--- src/rtl/coded_lock_pkg.sv ---
// rtl/coded_lock_pkg.sv - shared state encoding, default widths and code-width helper for the coded lock
package coded_lock_pkg;

    localparam int DEF_DIGIT_W  = 4;
    localparam int DEF_CODE_LEN = 4;

    typedef enum logic [2:0] {
        ST_LOCKED  = 3'd0,
        ST_CHECK   = 3'd1,
        ST_OPEN    = 3'd2,
        ST_PROG    = 3'd3,
        ST_LOCKOUT = 3'd4
    } lock_state_e;

    function automatic int code_width(input int code_len, input int digit_w);
        return code_len * digit_w;
    endfunction

endpackage

--- src/rtl/lock_timer.sv ---
// rtl/lock_timer.sv - up-counter with synchronous clear, enable and terminal count against a runtime limit
module lock_timer #(
    parameter int CNT_W = 27
) (
    input  logic             clk,
    input  logic             rst_n,
    input  logic             clr,
    input  logic             en,
    input  logic [CNT_W-1:0] limit,
    output logic             tc
);

    logic [CNT_W-1:0] count;

    always_ff @(posedge clk or negedge rst_n) begin
        if (!rst_n) begin
            count <= '0;
        end else if (clr) begin
            count <= '0;
        end else if (en) begin
            count <= count + CNT_W'(1);
        end
    end

    // Terminal count marks the last cycle of the window, so the owner leaves on this edge.
    assign tc = (count == limit - CNT_W'(1));

endmodule

--- src/rtl/coded_lock_ctrl.sv ---
// rtl/coded_lock_ctrl.sv - keypad code entry, compare, auto-relock, reprogramming and alarm lockout controller
module coded_lock_ctrl
    import coded_lock_pkg::*;
#(
    parameter int          CODE_LEN       = DEF_CODE_LEN,
    parameter int          DIGIT_W        = DEF_DIGIT_W,
    parameter logic [code_width(CODE_LEN, DIGIT_W)-1:0] DEFAULT_CODE = 16'h1234,
    parameter int          MAX_TRIES      = 3,
    parameter int unsigned OPEN_CYCLES    = 12_000_000,
    parameter int unsigned LOCKOUT_CYCLES = 120_000_000,
    parameter int          CNT_W          = 27
) (
    input  logic               clk,
    input  logic               rst_n,
    input  logic               key_vld,
    input  logic [DIGIT_W-1:0] key_val,
    input  logic               key_clr,
    input  logic               lock_req,
    input  logic               prog_req,
    output logic               open,
    output logic               alarm,
    output logic [2:0]         state_o,
    output logic [2:0]         err_cnt
);

    localparam int CW  = code_width(CODE_LEN, DIGIT_W);
    localparam int DCW = $clog2(CODE_LEN + 1);

    lock_state_e      state, state_n;
    logic [CW-1:0]    entry, entry_n;
    logic [CW-1:0]    code, code_n;
    logic [CW-1:0]    shifted;
    logic [DCW-1:0]   dcnt, dcnt_n;
    logic [2:0]       err, err_n;
    logic             last_digit;
    logic             tmr_clr, tmr_en, tmr_tc;
    logic [CNT_W-1:0] tmr_limit;

    assign shifted    = {entry[CW-DIGIT_W-1:0], key_val};
    assign last_digit = (dcnt == DCW'(CODE_LEN - 1));
    assign tmr_limit  = (state == ST_LOCKOUT) ? CNT_W'(LOCKOUT_CYCLES) : CNT_W'(OPEN_CYCLES);

    lock_timer #(.CNT_W(CNT_W)) u_timer (
        .clk   (clk),
        .rst_n (rst_n),
        .clr   (tmr_clr),
        .en    (tmr_en),
        .limit (tmr_limit),
        .tc    (tmr_tc)
    );

    always_comb begin
        state_n = state;
        entry_n = entry;
        dcnt_n  = dcnt;
        code_n  = code;
        err_n   = err;
        tmr_clr = 1'b0;
        tmr_en  = 1'b0;
        unique case (state)
            ST_LOCKED: begin
                if (key_clr) begin
                    entry_n = '0;
                    dcnt_n  = '0;
                end else if (key_vld) begin
                    entry_n = shifted;
                    dcnt_n  = dcnt + DCW'(1);
                    if (last_digit) state_n = ST_CHECK;
                end
            end
            ST_CHECK: begin
                entry_n = '0;
                dcnt_n  = '0;
                if (entry == code) begin
                    state_n = ST_OPEN;
                    err_n   = '0;
                    tmr_clr = 1'b1;
                end else if (err + 3'd1 == 3'(MAX_TRIES)) begin
                    state_n = ST_LOCKOUT;
                    err_n   = 3'(MAX_TRIES);
                    tmr_clr = 1'b1;
                end else begin
                    state_n = ST_LOCKED;
                    err_n   = err + 3'd1;
                end
            end
            ST_OPEN: begin
                tmr_en = 1'b1;
                if (lock_req || (!prog_req && tmr_tc)) begin
                    state_n = ST_LOCKED;
                    entry_n = '0;
                    dcnt_n  = '0;
                end else if (prog_req) begin
                    state_n = ST_PROG;
                    entry_n = '0;
                    dcnt_n  = '0;
                end
            end
            ST_PROG: begin
                // lock_req outranks everything so a half-typed new code is never committed.
                if (lock_req) begin
                    state_n = ST_LOCKED;
                    entry_n = '0;
                    dcnt_n  = '0;
                end else if (key_clr) begin
                    state_n = ST_OPEN;
                    tmr_clr = 1'b1;
                end else if (key_vld) begin
                    entry_n = shifted;
                    dcnt_n  = dcnt + DCW'(1);
                    if (last_digit) begin
                        code_n  = shifted;
                        state_n = ST_OPEN;
                        tmr_clr = 1'b1;
                    end
                end
            end
            ST_LOCKOUT: begin
                tmr_en = 1'b1;
                if (tmr_tc) begin
                    state_n = ST_LOCKED;
                    err_n   = '0;
                    entry_n = '0;
                    dcnt_n  = '0;
                end
            end
            default: begin
                state_n = ST_LOCKED;
                entry_n = '0;
                dcnt_n  = '0;
            end
        endcase
    end

    always_ff @(posedge clk or negedge rst_n) begin
        if (!rst_n) begin
            state <= ST_LOCKED;
            entry <= '0;
            dcnt  <= '0;
            code  <= DEFAULT_CODE;
            err   <= '0;
            open  <= 1'b0;
            alarm <= 1'b0;
        end else begin
            state <= state_n;
            entry <= entry_n;
            dcnt  <= dcnt_n;
            code  <= code_n;
            err   <= err_n;
            // Indications follow the next state so they are registered yet aligned with it.
            open  <= (state_n == ST_OPEN) || (state_n == ST_PROG);
            alarm <= (state_n == ST_LOCKOUT);
        end
    end

    assign state_o = state;
    assign err_cnt = err;

endmodule

--- config.mk ---
export PLATFORM = asap7
export DESIGN_NAME = coded_lock_ctrl
export DESIGN_NICKNAME = d
export VERILOG_FILES = /design/src/rtl/coded_lock_pkg.sv /design/src/rtl/lock_timer.sv /design/src/rtl/coded_lock_ctrl.sv
export SDC_FILE = /design/constraint.sdc
export NUM_CORES = 1
export LEC_CHECK = 0
export BUFFER_PORTS_ARGS = -buffer_cell BUFx2_ASAP7_75t_R
export CAP_MARGIN = 20
export CORE_ASPECT_RATIO = 0.7
export CORE_MARGIN = 1
export CORE_UTILIZATION = 50
export CORNER = BC
export CTS_CLUSTER_DIAMETER = 8
export DETAILED_ROUTE_END_ITERATION = 8
export PLACE_DENSITY = 0.72
export SETUP_SLACK_MARGIN = 2.0
export SLEW_MARGIN = 15
export SYNTH_ARGS = -nofsm -noshare
export SYNTH_HDL_FRONTEND = slang
export SYNTH_SLANG_ARGS = --single-unit
--- constraint.sdc ---
# times in ps, capacitances in fF
create_clock -name clk -period 220 [get_ports clk]
set_input_delay 44 -clock clk [delete_from_list [all_inputs] [get_ports clk]]
set_output_delay 44 -clock clk [all_outputs]
set_load 0.5 [all_outputs]
== After elaboration in Yosys (flattened, before gate mapping) ==
Cells that the tools add are included.
Word-level totals
  flip-flop bits (word level): 70
  memory bits (read-only): 0
  memories: 0
  input port bits: 10
  output and inout port bits: 8
  memory bits (writable): 0
  bits in latches: 0
Cells by class
  div/mod/pow operators: 0
  multiplexer cells: 43
  magnitude comparators: 0
  shifts and indexed selects: 0
  multiply operators: 0
  add/sub/neg operators: 4
  equality and inequality tests: 14
  reductions and logical operators: 11
  bitwise logic cells: 2
Operators by type and width (count)
  2-to-1 mux 16 bit: 7
  2-to-1 mux 27 bit: 3
  case mux 16 bit (4 select lines): 1
  2-to-1 mux 3 bit: 21
  adder 27 x 1 -> 27 bit (second input constant): 1
  equality test 27 bit: 1
  subtractor 27 x 1 -> 27 bit (second input constant): 1
  equality test 3 x 2 -> 1 bit (second input constant): 6
  equality test 16 bit: 1
  case mux 3 bit (5 select lines): 1
  case mux 3 bit (4 select lines): 1
  2-to-1 mux 1 bit: 7
  adder 3 x 1 -> 3 bit (second input constant): 2
  equality test 3 bit (second input constant): 2
  inequality test 3 bit (second input constant): 2
  case mux 3 bit (2 select lines): 1
  AND reduction 5 bit: 1
  nonzero test 2 bit: 2
  equality test 3 x 1 -> 1 bit (second input constant): 1
  zero test 3 bit: 1
  AND reduction 3 bit: 1
  logical OR 1 bit: 2
  inequality test 2 bit (second input constant): 1
  inverter 1 bit: 2
  5 further kinds: 5

== Longest topological paths before layout ==
Gate-level depths: netlist (run 1).
  depth after elaboration: 10
  gate-level depth with buffers: 10
  mapped depth without buffers: 6

== Hierarchy ==
Synthesis (run 1) repeated with hierarchy kept, for this count alone.
Second synthesis, totals
  cells, all modules: 418
  area, all modules: 63.962 um2
By module, submodules not included
  coded_lock_ctrl: area each 32.134 um2, seq. area each 15.542 um2, times used 1, cells an instance 194
  lock_timer: area each 31.828 um2, seq. area each 10.235 um2, times used 1, cells an instance 224

== Worst setup path after synthesis (run 1) ==
No wires, ideal clock.
  path type: register to register
  from: reg open (netlist name)
  to: reg entry[1]
  path slack: -12.5 ps
  buffers on the path: 3
  arrival: 216.8 ps
  stages on the path, launching flop included: 10
  cells stage by stage: DFFASRHQNx1 -> NOR2x1 -> AND3x1 -> NAND2x1 -> OA211x2 -> BUFx4f -> OA21x2 -> BUFx6f -> BUFx12f -> OAI22x1
RTL lines
  to (signal assigned): RTL line coded_lock_ctrl.sv:146  | entry <= entry_n;
  to (decl): RTL line coded_lock_ctrl.sv:30  | logic [CW-1:0] entry, entry_n;

== Worst setup path after layout (run 1) ==
  from: reg u_timer.count[7]
  to: reg entry[2]
On the way
  longest elaborated chain between the ends: 5
RTL lines
  from (decl): RTL line lock_timer.sv:13  | logic [CNT_W-1:0] count;
  from (signal assigned): RTL line lock_timer.sv:21  | count <= count + CNT_W'(1);
  equality test 27 bit (*): RTL line lock_timer.sv:26  | assign tc = (count == limit - CNT_W'(1));
  logical AND 1 bit: RTL line coded_lock_ctrl.sv:89  | if (lock_req || (!prog_req && tmr_tc)) begin
  logical OR 1 bit: RTL line coded_lock_ctrl.sv:89
  2-to-1 mux 16 bit or inequality test 3 bit (tied branches)
  case mux 16 bit (4 select lines) or AND reduction 3 bit (tied branches)
Every way passes the cells marked *; elsewhere a longest branch is shown, timed or not.
A chain may end at the register's enable or synchronous reset.

==> results of run 1 <==
## flip-flops by register name, summed over array words and instances (netlist names)
| register | cells |
|---|---|
| u_timer.count | 27 |
| alarm | 1 |
| dcnt | 3 |
| entry | 16 |
| err_cnt | 3 |
| code | 16 |
| open | 1 |
| state_o | 1 |
## metal layers
metal  part of all wire, %  vias up  global-route usage [%]  routed length (um)
M1                       -     1387                       -                   -
M2                      43     2163                    21.5                 428
M3                      46      214                    15.0                 462
M4                     9.5       23                    2.80                  96
M5                     1.8        0                    2.07                  18
M6                       0        0                       0                   0
M7                       0        -                       0                   0
## cell families (layout without fill, tap and decap cells)
family                 Yosys count  after routing  synth area share, %
AND/OR/NAND/NOR                133            133                 22.7
AO/OA/AOI/OAI                   66             66                 14.7
flip-flops                      68             68                 46.7
XOR/XNOR                        35             35                 10.2
other                            1             68               0.0792
buffers and inverters           40            112                 5.62
## stage by stage
stage               cell area, um2  instances  setup WS (ps)  TNS (ps)
finish                        66.9        546           2.11         0
global route                  66.9        546          -1.96     -7.23
CTS                           66.2        540           1.21         0
detailed placement            64.1        524          0.510         0
global placement              64.1        524           2.20         0
floorplan                     58.5        410          -8.38     -89.7
## tightest hold or removal path, delay by kind of cell
kind,cells,cell delay [ps]
AO/OA/AOI/OAI,1,6
buffers and inverters,2,18
## layout make-up
class,count,area [um2]
tap,64,1.87
timing repair buffer,74,6.65
sequential,68,25.8
fill,555,41.3
clock buffer,14,1.87
multi-input combinational,234,26.7
tie,68,2.97
inverter,24,1.15
## timing repair
action	CTS	global route
endpoints found under the setup margin	23	27
hold endpoints to repair	0	1
hold buffers	0	1
setup buffers	2	5
resized for setup	2	2
pin swaps	3	15
## power breakdown
group | leakage, nW | total (mW) | internal, mW | switching (mW)
Combinational | 31.7 | 0.286 | 0.145 | 0.141
Clock | 1.57 | 0.371 | 0.215 | 0.156
Sequential | 7.38 | 0.398 | 0.364 | 0.0338
Total | 40.6 | 1.05 | 0.724 | 0.331
## path summary, 6_finish.rpt
path | slack [ps] | from | endpoint
worst max-delay path | 2 | u_timer.count[7] | entry[2]
worst min-delay path | 10 | key_val[0] | entry[0]
worst max register to register | 2 | u_timer.count[7] | entry[2]
worst min register to register | 40 | dcnt[0] | dcnt[0]
max in group asynchronous | 144 | rst_n | code[4]
min in group asynchronous | 12 | rst_n | u_timer.count[16]
## cell usage in the layout, fill, tap and decap left out, types with 3 or more instances in the layout
cell type and count:
AND2x2 25, TIEHIx1 68, XOR2x2 26, OR2x2 13, NAND2x1 13, OA21x2 8
BUFx4 9, BUFx6f 7, BUFx2 19, INVx1 21, BUFx12 3, OR5x1 6
DFFASRHQNx1 68, AND4x1 3, XNOR2x2 7, AND3x1 23, OA211x2 5, NOR2x1 6
OAI22x1 19, AO21x1 8, AOI21x1 13, OR3x1 20, OR4x1 9, OR3x2 4
OAI21x1 7, BUFx3 48
==> impl_metrics.ini, run 1 <==
[outcome]
status = finished, final reports clean

[job]
cap_violations = 0

[worst_setup_path]
slowest_delay_ps = 48
crit_fanout = 11
cp_slowest_cell = DFFASRHQNx1
cp.arrival_ps = 249
worstSetupPathDepth = 7
worst-setup-path-type = reg2reg
crit_buf_inv = 1
crit_family = simple AND/OR/NAND/NOR gates
crit_path_start_kind = flop
rr_worst_depth = 7
cp.required_ps = 251
cp-end-kind = flop
worstPathCellList = OR4x1 -> OR2x2 -> NOR3x1 -> AND4x2 -> OAI21x1 -> BUFx6f -> OAI22x1

[route]
via_per_inst = 6.94
drtIter0Drc = 72
first_pass_iters = 4
ant_nets = 0
dr_total_vias = 3787
drc = 0
routed_wl_um = 1010
wl_per_cell_um = 1.84

[timing]
slew_violations = 0
setup_violations = 0
tightest_slew_ps = 64.2
rsz0062_at_grt = yes
max_freq_mhz = 4590
max_slew_margin_pct = 79.9
skew_ps = 2.99
holdWs_ps = 9.69
min_period_ps = 218
final-hold-violation-count = 0
finalCritPeriodShare_pct = 99.0

[final_layout]
drive_above_1_share_pct = 39.0
area_growth_pct = 21.2
final_nets = 489
final_util_pct = 61.8
n_antenna_cell = 0

[pwr]
powerDensity_nw_per_um2 = 15800
max-vdd-ir-drop_mv = 3.94
p_leak_nw = 40.6
power_mw = 1.05

[synth]
synth_most_common_cell = DFFASRHQNx1
ys.warnings.count = 1
synth_area_um2 = 55.2
ys_ff_latch = 68
synthTopCellsByArea = DFFASRHQNx1 (47%), XOR2x2 (7.6%), OAI22x1 (5.0%), AND2x2 (4.0%), AND3x1 (3.8%)
synth_cell_types = 38
yosysTopAreaCellShare_pct = 46.7
synth_top_flop_cell = DFFASRHQNx1
synth_area_per_cell_um2 = 0.161
synth.top_cells.by_count = DFFASRHQNx1 (68), XOR2x2 (26), AND2x2 (25)
synth_area_leader_cell = DFFASRHQNx1
seq_area_frac_synth_pct = 46.7
synth_cells = 343
async_reset_ff_share_pct = 100

[global_routing]
grt_overflow = 0
grt_max_degree = 25
gr-usage-all-layers_pct = 8.39
grt_pass1_wl_um = 1660
grt_pass1_vias = 3430

[floorplanning]
die_height_um = 10.8
start_util_pct = 51.0
rows = 32
die_w_um = 14.6
ios = 18
dieArea_um2 = 157
core_area_um2 = 108

[clocking]
htree_levels = 3
cts_buffer_depth = 2
clock-root-buffer = BUFx4
cts_tree = built
clock_sinks = 68
clkTransAtPathRegs_ps = 15
numCtsBuffers = 9
clk_latency_ps = 46

[placed_design]
dp_hpwl_um = 738
place_congestion = 0.565
io_buffers = 17

[hold_path]
hold_depth = 3
worstHoldPathType = in2reg
Note: power is estimated with default switching activity, not from simulation.
==> inputs of run 2 (changes only) <==
--- a/config.mk
+++ b/config.mk
@@ -13,7 +13,7 @@
 export CORNER = BC
 export CTS_CLUSTER_DIAMETER = 8
 export DETAILED_ROUTE_END_ITERATION = 8
-export PLACE_DENSITY = 0.72
+export PLACE_DENSITY = 0.84
 export SETUP_SLACK_MARGIN = 2.0
 export SLEW_MARGIN = 15
 export SYNTH_ARGS = -nofsm -noshare
==> impl_metrics.ini, run 2 (synthesis gave the netlist of run 1 again) <==
[global_routing]
grt_max_degree = 27
grt_pass1_vias = 3405
use_m2_pct = 20.9
gr-usage-all-layers_pct = 8.46
grt_pass1_wl_um = 1670
grt_overflow = 0
grt_util_m3_pct = 16.3
grt_util_m4_pct = 2.07
busiest_layer = M2

[worst_setup_path]
crit_path_start_kind = flop
worstPathCellList = OR4x1 -> OR2x2 -> NOR3x1 -> AND4x2 -> OAI21x1 -> BUFx6f -> OAI22x1
cp.arrival_ps = 253
worst-setup-path-type = reg2reg
rr_worst_depth = 7
cp.required_ps = 253
slowest_delay_ps = 47
r2r_start = u_timer.count[7]
cp_slowest_cell = DFFASRHQNx1
rr_endpoint = dcnt[1]
crit_family = simple AND/OR/NAND/NOR gates
crit_buf_inv = 1
cp-end-kind = flop
r2r_slack_ps = -0.6
crit_fanout = 8
cp-startpoint = u_timer.count[7]

[timing]
rsz0062_at_grt = yes
fin_ws_ps = -0.605
finalCritPeriodShare_pct = 100
skew_ps = 3.16
final-hold-violation-count = 0
slew_violations = 0
max_freq_mhz = 4530
setup_violations = 1
min_period_ps = 221
tightest_slew_ps = 85.5
max_slew_margin_pct = 73.3

[placed_design]
dp.cells = 525
dp_hpwl_um = 765
place_congestion = 0.583
io_buffers = 17

[route]
dr_total_vias = 3909
drc = 0
wl_per_cell_um = 1.96
drtIter0Drc = 117
ant_nets = 0
first_pass_iters = 3
routed_wl_um = 1090
via_per_inst = 7.03

[final_layout]
reg_top3 = u_timer.count (27), code (16), entry (16)
regMostFlops = u_timer.count
n_antenna_cell = 0
largest_reg_flops = 27
final_cell_mix = DFFASRHQNx1 (68), TIEHIx1 (68), BUFx3 (55), XOR2x2 (26), AND2x2 (25)
area_growth_pct = 23.2
final_nets = 497
drive_above_1_share_pct = 40.2
layout.cells.non_filler = 556

[floorplanning]
dieArea_um2 = 157
rows = 32
ios = 18
die_height_um = 10.8
start_util_pct = 51.0
core_area_um2 = 108
die_w_um = 14.6

[clocking]
cts_hold_buf = 0
numCtsBuffers = 9
clk_latency_ps = 47
cts_buffer_depth = 2
cts_tree = built
clkTransAtPathRegs_ps = 16
clock_sinks = 68
htree_levels = 3
clock-root-buffer = BUFx4

[job]
cap_violations = 0

[pwr]
max-vdd-ir-drop_mv = 4.52
powerDensity_nw_per_um2 = 16600
p_leak_nw = 42.2
power_mw = 1.13

[hold_path]
worstHoldPathType = in2async

[outcome]
violations = setup timing
status = finished with violations
run 2: cell types whose count changed in the layout (fill, tap and decap cells not counted):
cell	before	now
NAND2x1	13	12
AND5x1	1	2
BUFx6f	7	9
BUFx8	1	2
BUFx12	3	4
BUFx2	19	17
AND5x2	1	0
INVx3	0	1
NAND2x2	0	1
BUFx3	48	55
run 2: stage by stage:
stage	setup slack [ps]	TNS [ps]	hold WS, ps	utilization, %	cell area, um2
final	-0.605	-0.605	7.06	62.9	68.1
after global routing	-5.77	-48.7	5.88	62.9	68.1
after CTS	1.80	0	6.78	61.5	66.6
after detailed placement	1.69	0	39.4	59.2	64.1
after global placement	3.82	0	39.5	59.2	64.1
after floorplan	-8.38	-89.7	18.2	-	58.5
run 2: final cells by class:
type | instances | area (um2)
flip-flops and latches | 68 | 25.8
clock buffers | 15 | 2.20
repair buffers | 82 | 7.48
tie cells | 68 | 2.97
fillers | 466 | 40.2
well taps | 64 | 1.87
inverters | 24 | 1.15
clock inverters | 1 | 0.0729
multi-input cells | 234 | 26.5
run 2: metal layers:
metal	routed length [um]	share of wire (%)
M7	0	0
M6	0	0
M5	23	2.1
M4	137	13
M3	535	49
M2	395	36
run 2: worst max-delay path by stage:
stage,end,slack (ps),cells after the start
2_1_floorplan,entry[1],-8,9
3_3_place_gp,u_timer.count[19],4,6
3_5_place_dp,u_timer.count[19],2,6
4_1_cts,u_timer.count[21],2,6
5_1_grt,dcnt[1],-6,7
6_report,dcnt[1],-0.6,7
run 2: timing repair:
| item | in CTS | in global routing |
|---|---|---|
| setup buffers | 2 | 12 |
| endpoints found under the setup margin | 5 | 29 |
| pin swaps | 7 | 18 |
| gates cloned | 0 | 1 |
| resized for setup | 0 | 9 |
run 2: worst reg2reg max path, stage delays in order (launching register included):
cell	delay, ps
DFFASRHQNx1	47
OR4x1	35
OR2x2	27
NOR3x1	15
AND4x2	33
OAI21x1	16
BUFx6f	21
OAI22x1	14
run 2: where the power goes:
| part | switching, mW | internal [mW] |
|---|---|---|
| logic | 0.147 | 0.154 |
| clock network | 0.167 | 0.262 |
| registers | 0.0336 | 0.364 |
| total | 0.348 | 0.779 |
==> inputs of run 3 (changes only) <==
--- a/config.mk
+++ b/config.mk
@@ -13,8 +13,10 @@
 export CORNER = BC
 export CTS_CLUSTER_DIAMETER = 8
 export DETAILED_ROUTE_END_ITERATION = 8
-export PLACE_DENSITY = 0.84
+export PLACE_DENSITY = 0.81
 export SETUP_SLACK_MARGIN = 2.0
+export SKIP_CTS_REPAIR_TIMING = 1
+export SKIP_LAST_GASP = 1
 export SLEW_MARGIN = 15
 export SYNTH_ARGS = -nofsm -noshare
 export SYNTH_HDL_FRONTEND = slang
==> constraint.sdc (replaced) <==
# times in ps, capacitances in fF
create_clock -name clk -period 240 [get_ports clk]
set_input_delay 48 -clock clk [delete_from_list [all_inputs] [get_ports clk]]
set_output_delay 48 -clock clk [all_outputs]
set_load 0.5 [all_outputs]
==> impl_metrics.ini, run 3 (synthesis gave the netlist of run 1 again) <==
[worst_setup_path]
cp-end-kind = flop
cp.required_ps = 272
r2r_slack_ps = 6
cp.arrival_ps = 266
crit_path_start_kind = flop
worst-setup-path-type = reg2reg
crit_fanout = 18

[pwr]
p_comb_share_pct = 23.5
p_int_mw = 0.647
max-vdd-ir-drop_mv = 4.28
swShare_pct = 32.1
power_switching_mw = 0.306
p_clk_share_pct = 37.7
seq_power_share_pct = 38.8
p_leak_nw = 35.6
powerDensity_nw_per_um2 = 14900

[route]
route.m4.wl_um = 133
drc = 0
dr_total_vias = 3714
wl_per_cell_um = 1.89
wl_m2_um = 389
first_pass_iters = 4
ant_nets = 0
via_per_inst = 7.17
routed_wl_um = 979
wl_m3_um = 432
drtIter0Drc = 125

[timing]
tightest_slew_ps = 113
slew_violations = 0
fin_ws_ps = 6.21
skew_ps = 2.99
holdWs_ps = 11.9
finalCritPeriodShare_pct = 97.4
tns_ps = 0
min_period_ps = 234
max_slew_margin_pct = 64.7
final-hold-violation-count = 0
max_freq_mhz = 4280
rsz0062_at_grt = no
setup_violations = 0

[clocking]
numCtsBuffers = 9
cts_tree = built
clock-root-buffer = BUFx4
clock_sinks = 68
htree_levels = 3
cts_buffer_depth = 2
clkTransAtPathRegs_ps = 17
clk_latency_ps = 47

[floorplanning]
dieArea_um2 = 157
ios = 18
rows = 32
core_area_um2 = 108
die_w_um = 14.6
start_util_pct = 51.0
die_height_um = 10.8

[job]
cap_violations = 0

[hold_path]
worstHoldPathType = in2reg

[placed_design]
io_buffers = 17
pre_cts_ws_ps = 10.8
dp.cells = 500
place_congestion = 0.575
dp_hpwl_um = 731

[global_routing]
gr-usage-all-layers_pct = 8.07
grt_overflow = 0
grt_pass1_wl_um = 1600
grt_max_degree = 31
grt_pass1_vias = 3257

[final_layout]
largest_reg_flops = 27
multi_input_area_um2 = 26.3
n_fill_cell = 541
n_antenna_cell = 0
reg_top3 = u_timer.count (27), code (16), entry (16)
regMostFlops = u_timer.count
layout.cells.non_filler = 518
final_nets = 459
drive_above_1_share_pct = 34.4
final_util_pct = 59.0
area_growth_pct = 15.6
ff_latch_area_um2 = 25.8
final_cell_mix = DFFASRHQNx1 (68), TIEHIx1 (68), XOR2x2 (26), AND2x2 (25), BUFx3 (25)

[outcome]
status = finished, final reports clean
-- run 3: per-layer routing --
layer	track usage [%]	up-vias	share of wire [%]
M1	-	1329	-
M2	20.6	2080	40
M3	14.2	283	44
M4	2.60	22	14
M5	2.43	0	2.5
M6	0	0	0
M7	0	-	0
-- run 3: path summary, 6_finish.rpt --
| kind | from | to | cells past startpoint |
|---|---|---|---|
| min in group asynchronous | rst_n | u_timer.count[18] | 1 |
| max in group asynchronous | rst_n | entry[5] | 2 |
| worst max register to register | u_timer.count[17] | entry[10] | 7 |
| worst max-delay path | u_timer.count[17] | entry[10] | 7 |
| worst min register to register | dcnt[0] | dcnt[0] | 1 |
| worst min-delay path | key_val[0] | entry[0] | 3 |
-- run 3: area by class of cell --
class	count	share of cell area, %
multi-input combinational	234	41.2
sequential	68	40.4
timing repair buffer	44	5.82
tie	68	4.66
clock buffer	14	2.99
tap	64	2.92
inverter	24	1.80
clock inverter	2	0.228
-- run 3: metrics by stage --
stage          power (mW)  instance area [um2]
3_5_place_dp        0.601                 61.6
6_report            0.953                 63.8
3_3_place_gp        0.598                 61.6
2_1_floorplan       0.569                 58.2
4_1_cts             0.955                 63.7
5_1_grt             0.979                 63.8
-- run 3: power by group through the flow --
stage	combinational, mW	clock (mW)	sequential, mW
after global routing	0.234	0.373	0.372
final	0.224	0.359	0.370
after CTS	0.224	0.361	0.370
after global placement	0.221	0	0.377
after floorplan	0.195	0	0.374
after detailed placement	0.223	0	0.378
-- run 3: worst max-delay path, stage by stage (launching register included) --
cell         delay (ps)
DFFASRHQNx1          49
OR3x1                30
OR4x1                35
NOR3x1               14
AND4x2               36
OAI21x1              10
BUFx6f               21
OAI22x1              14
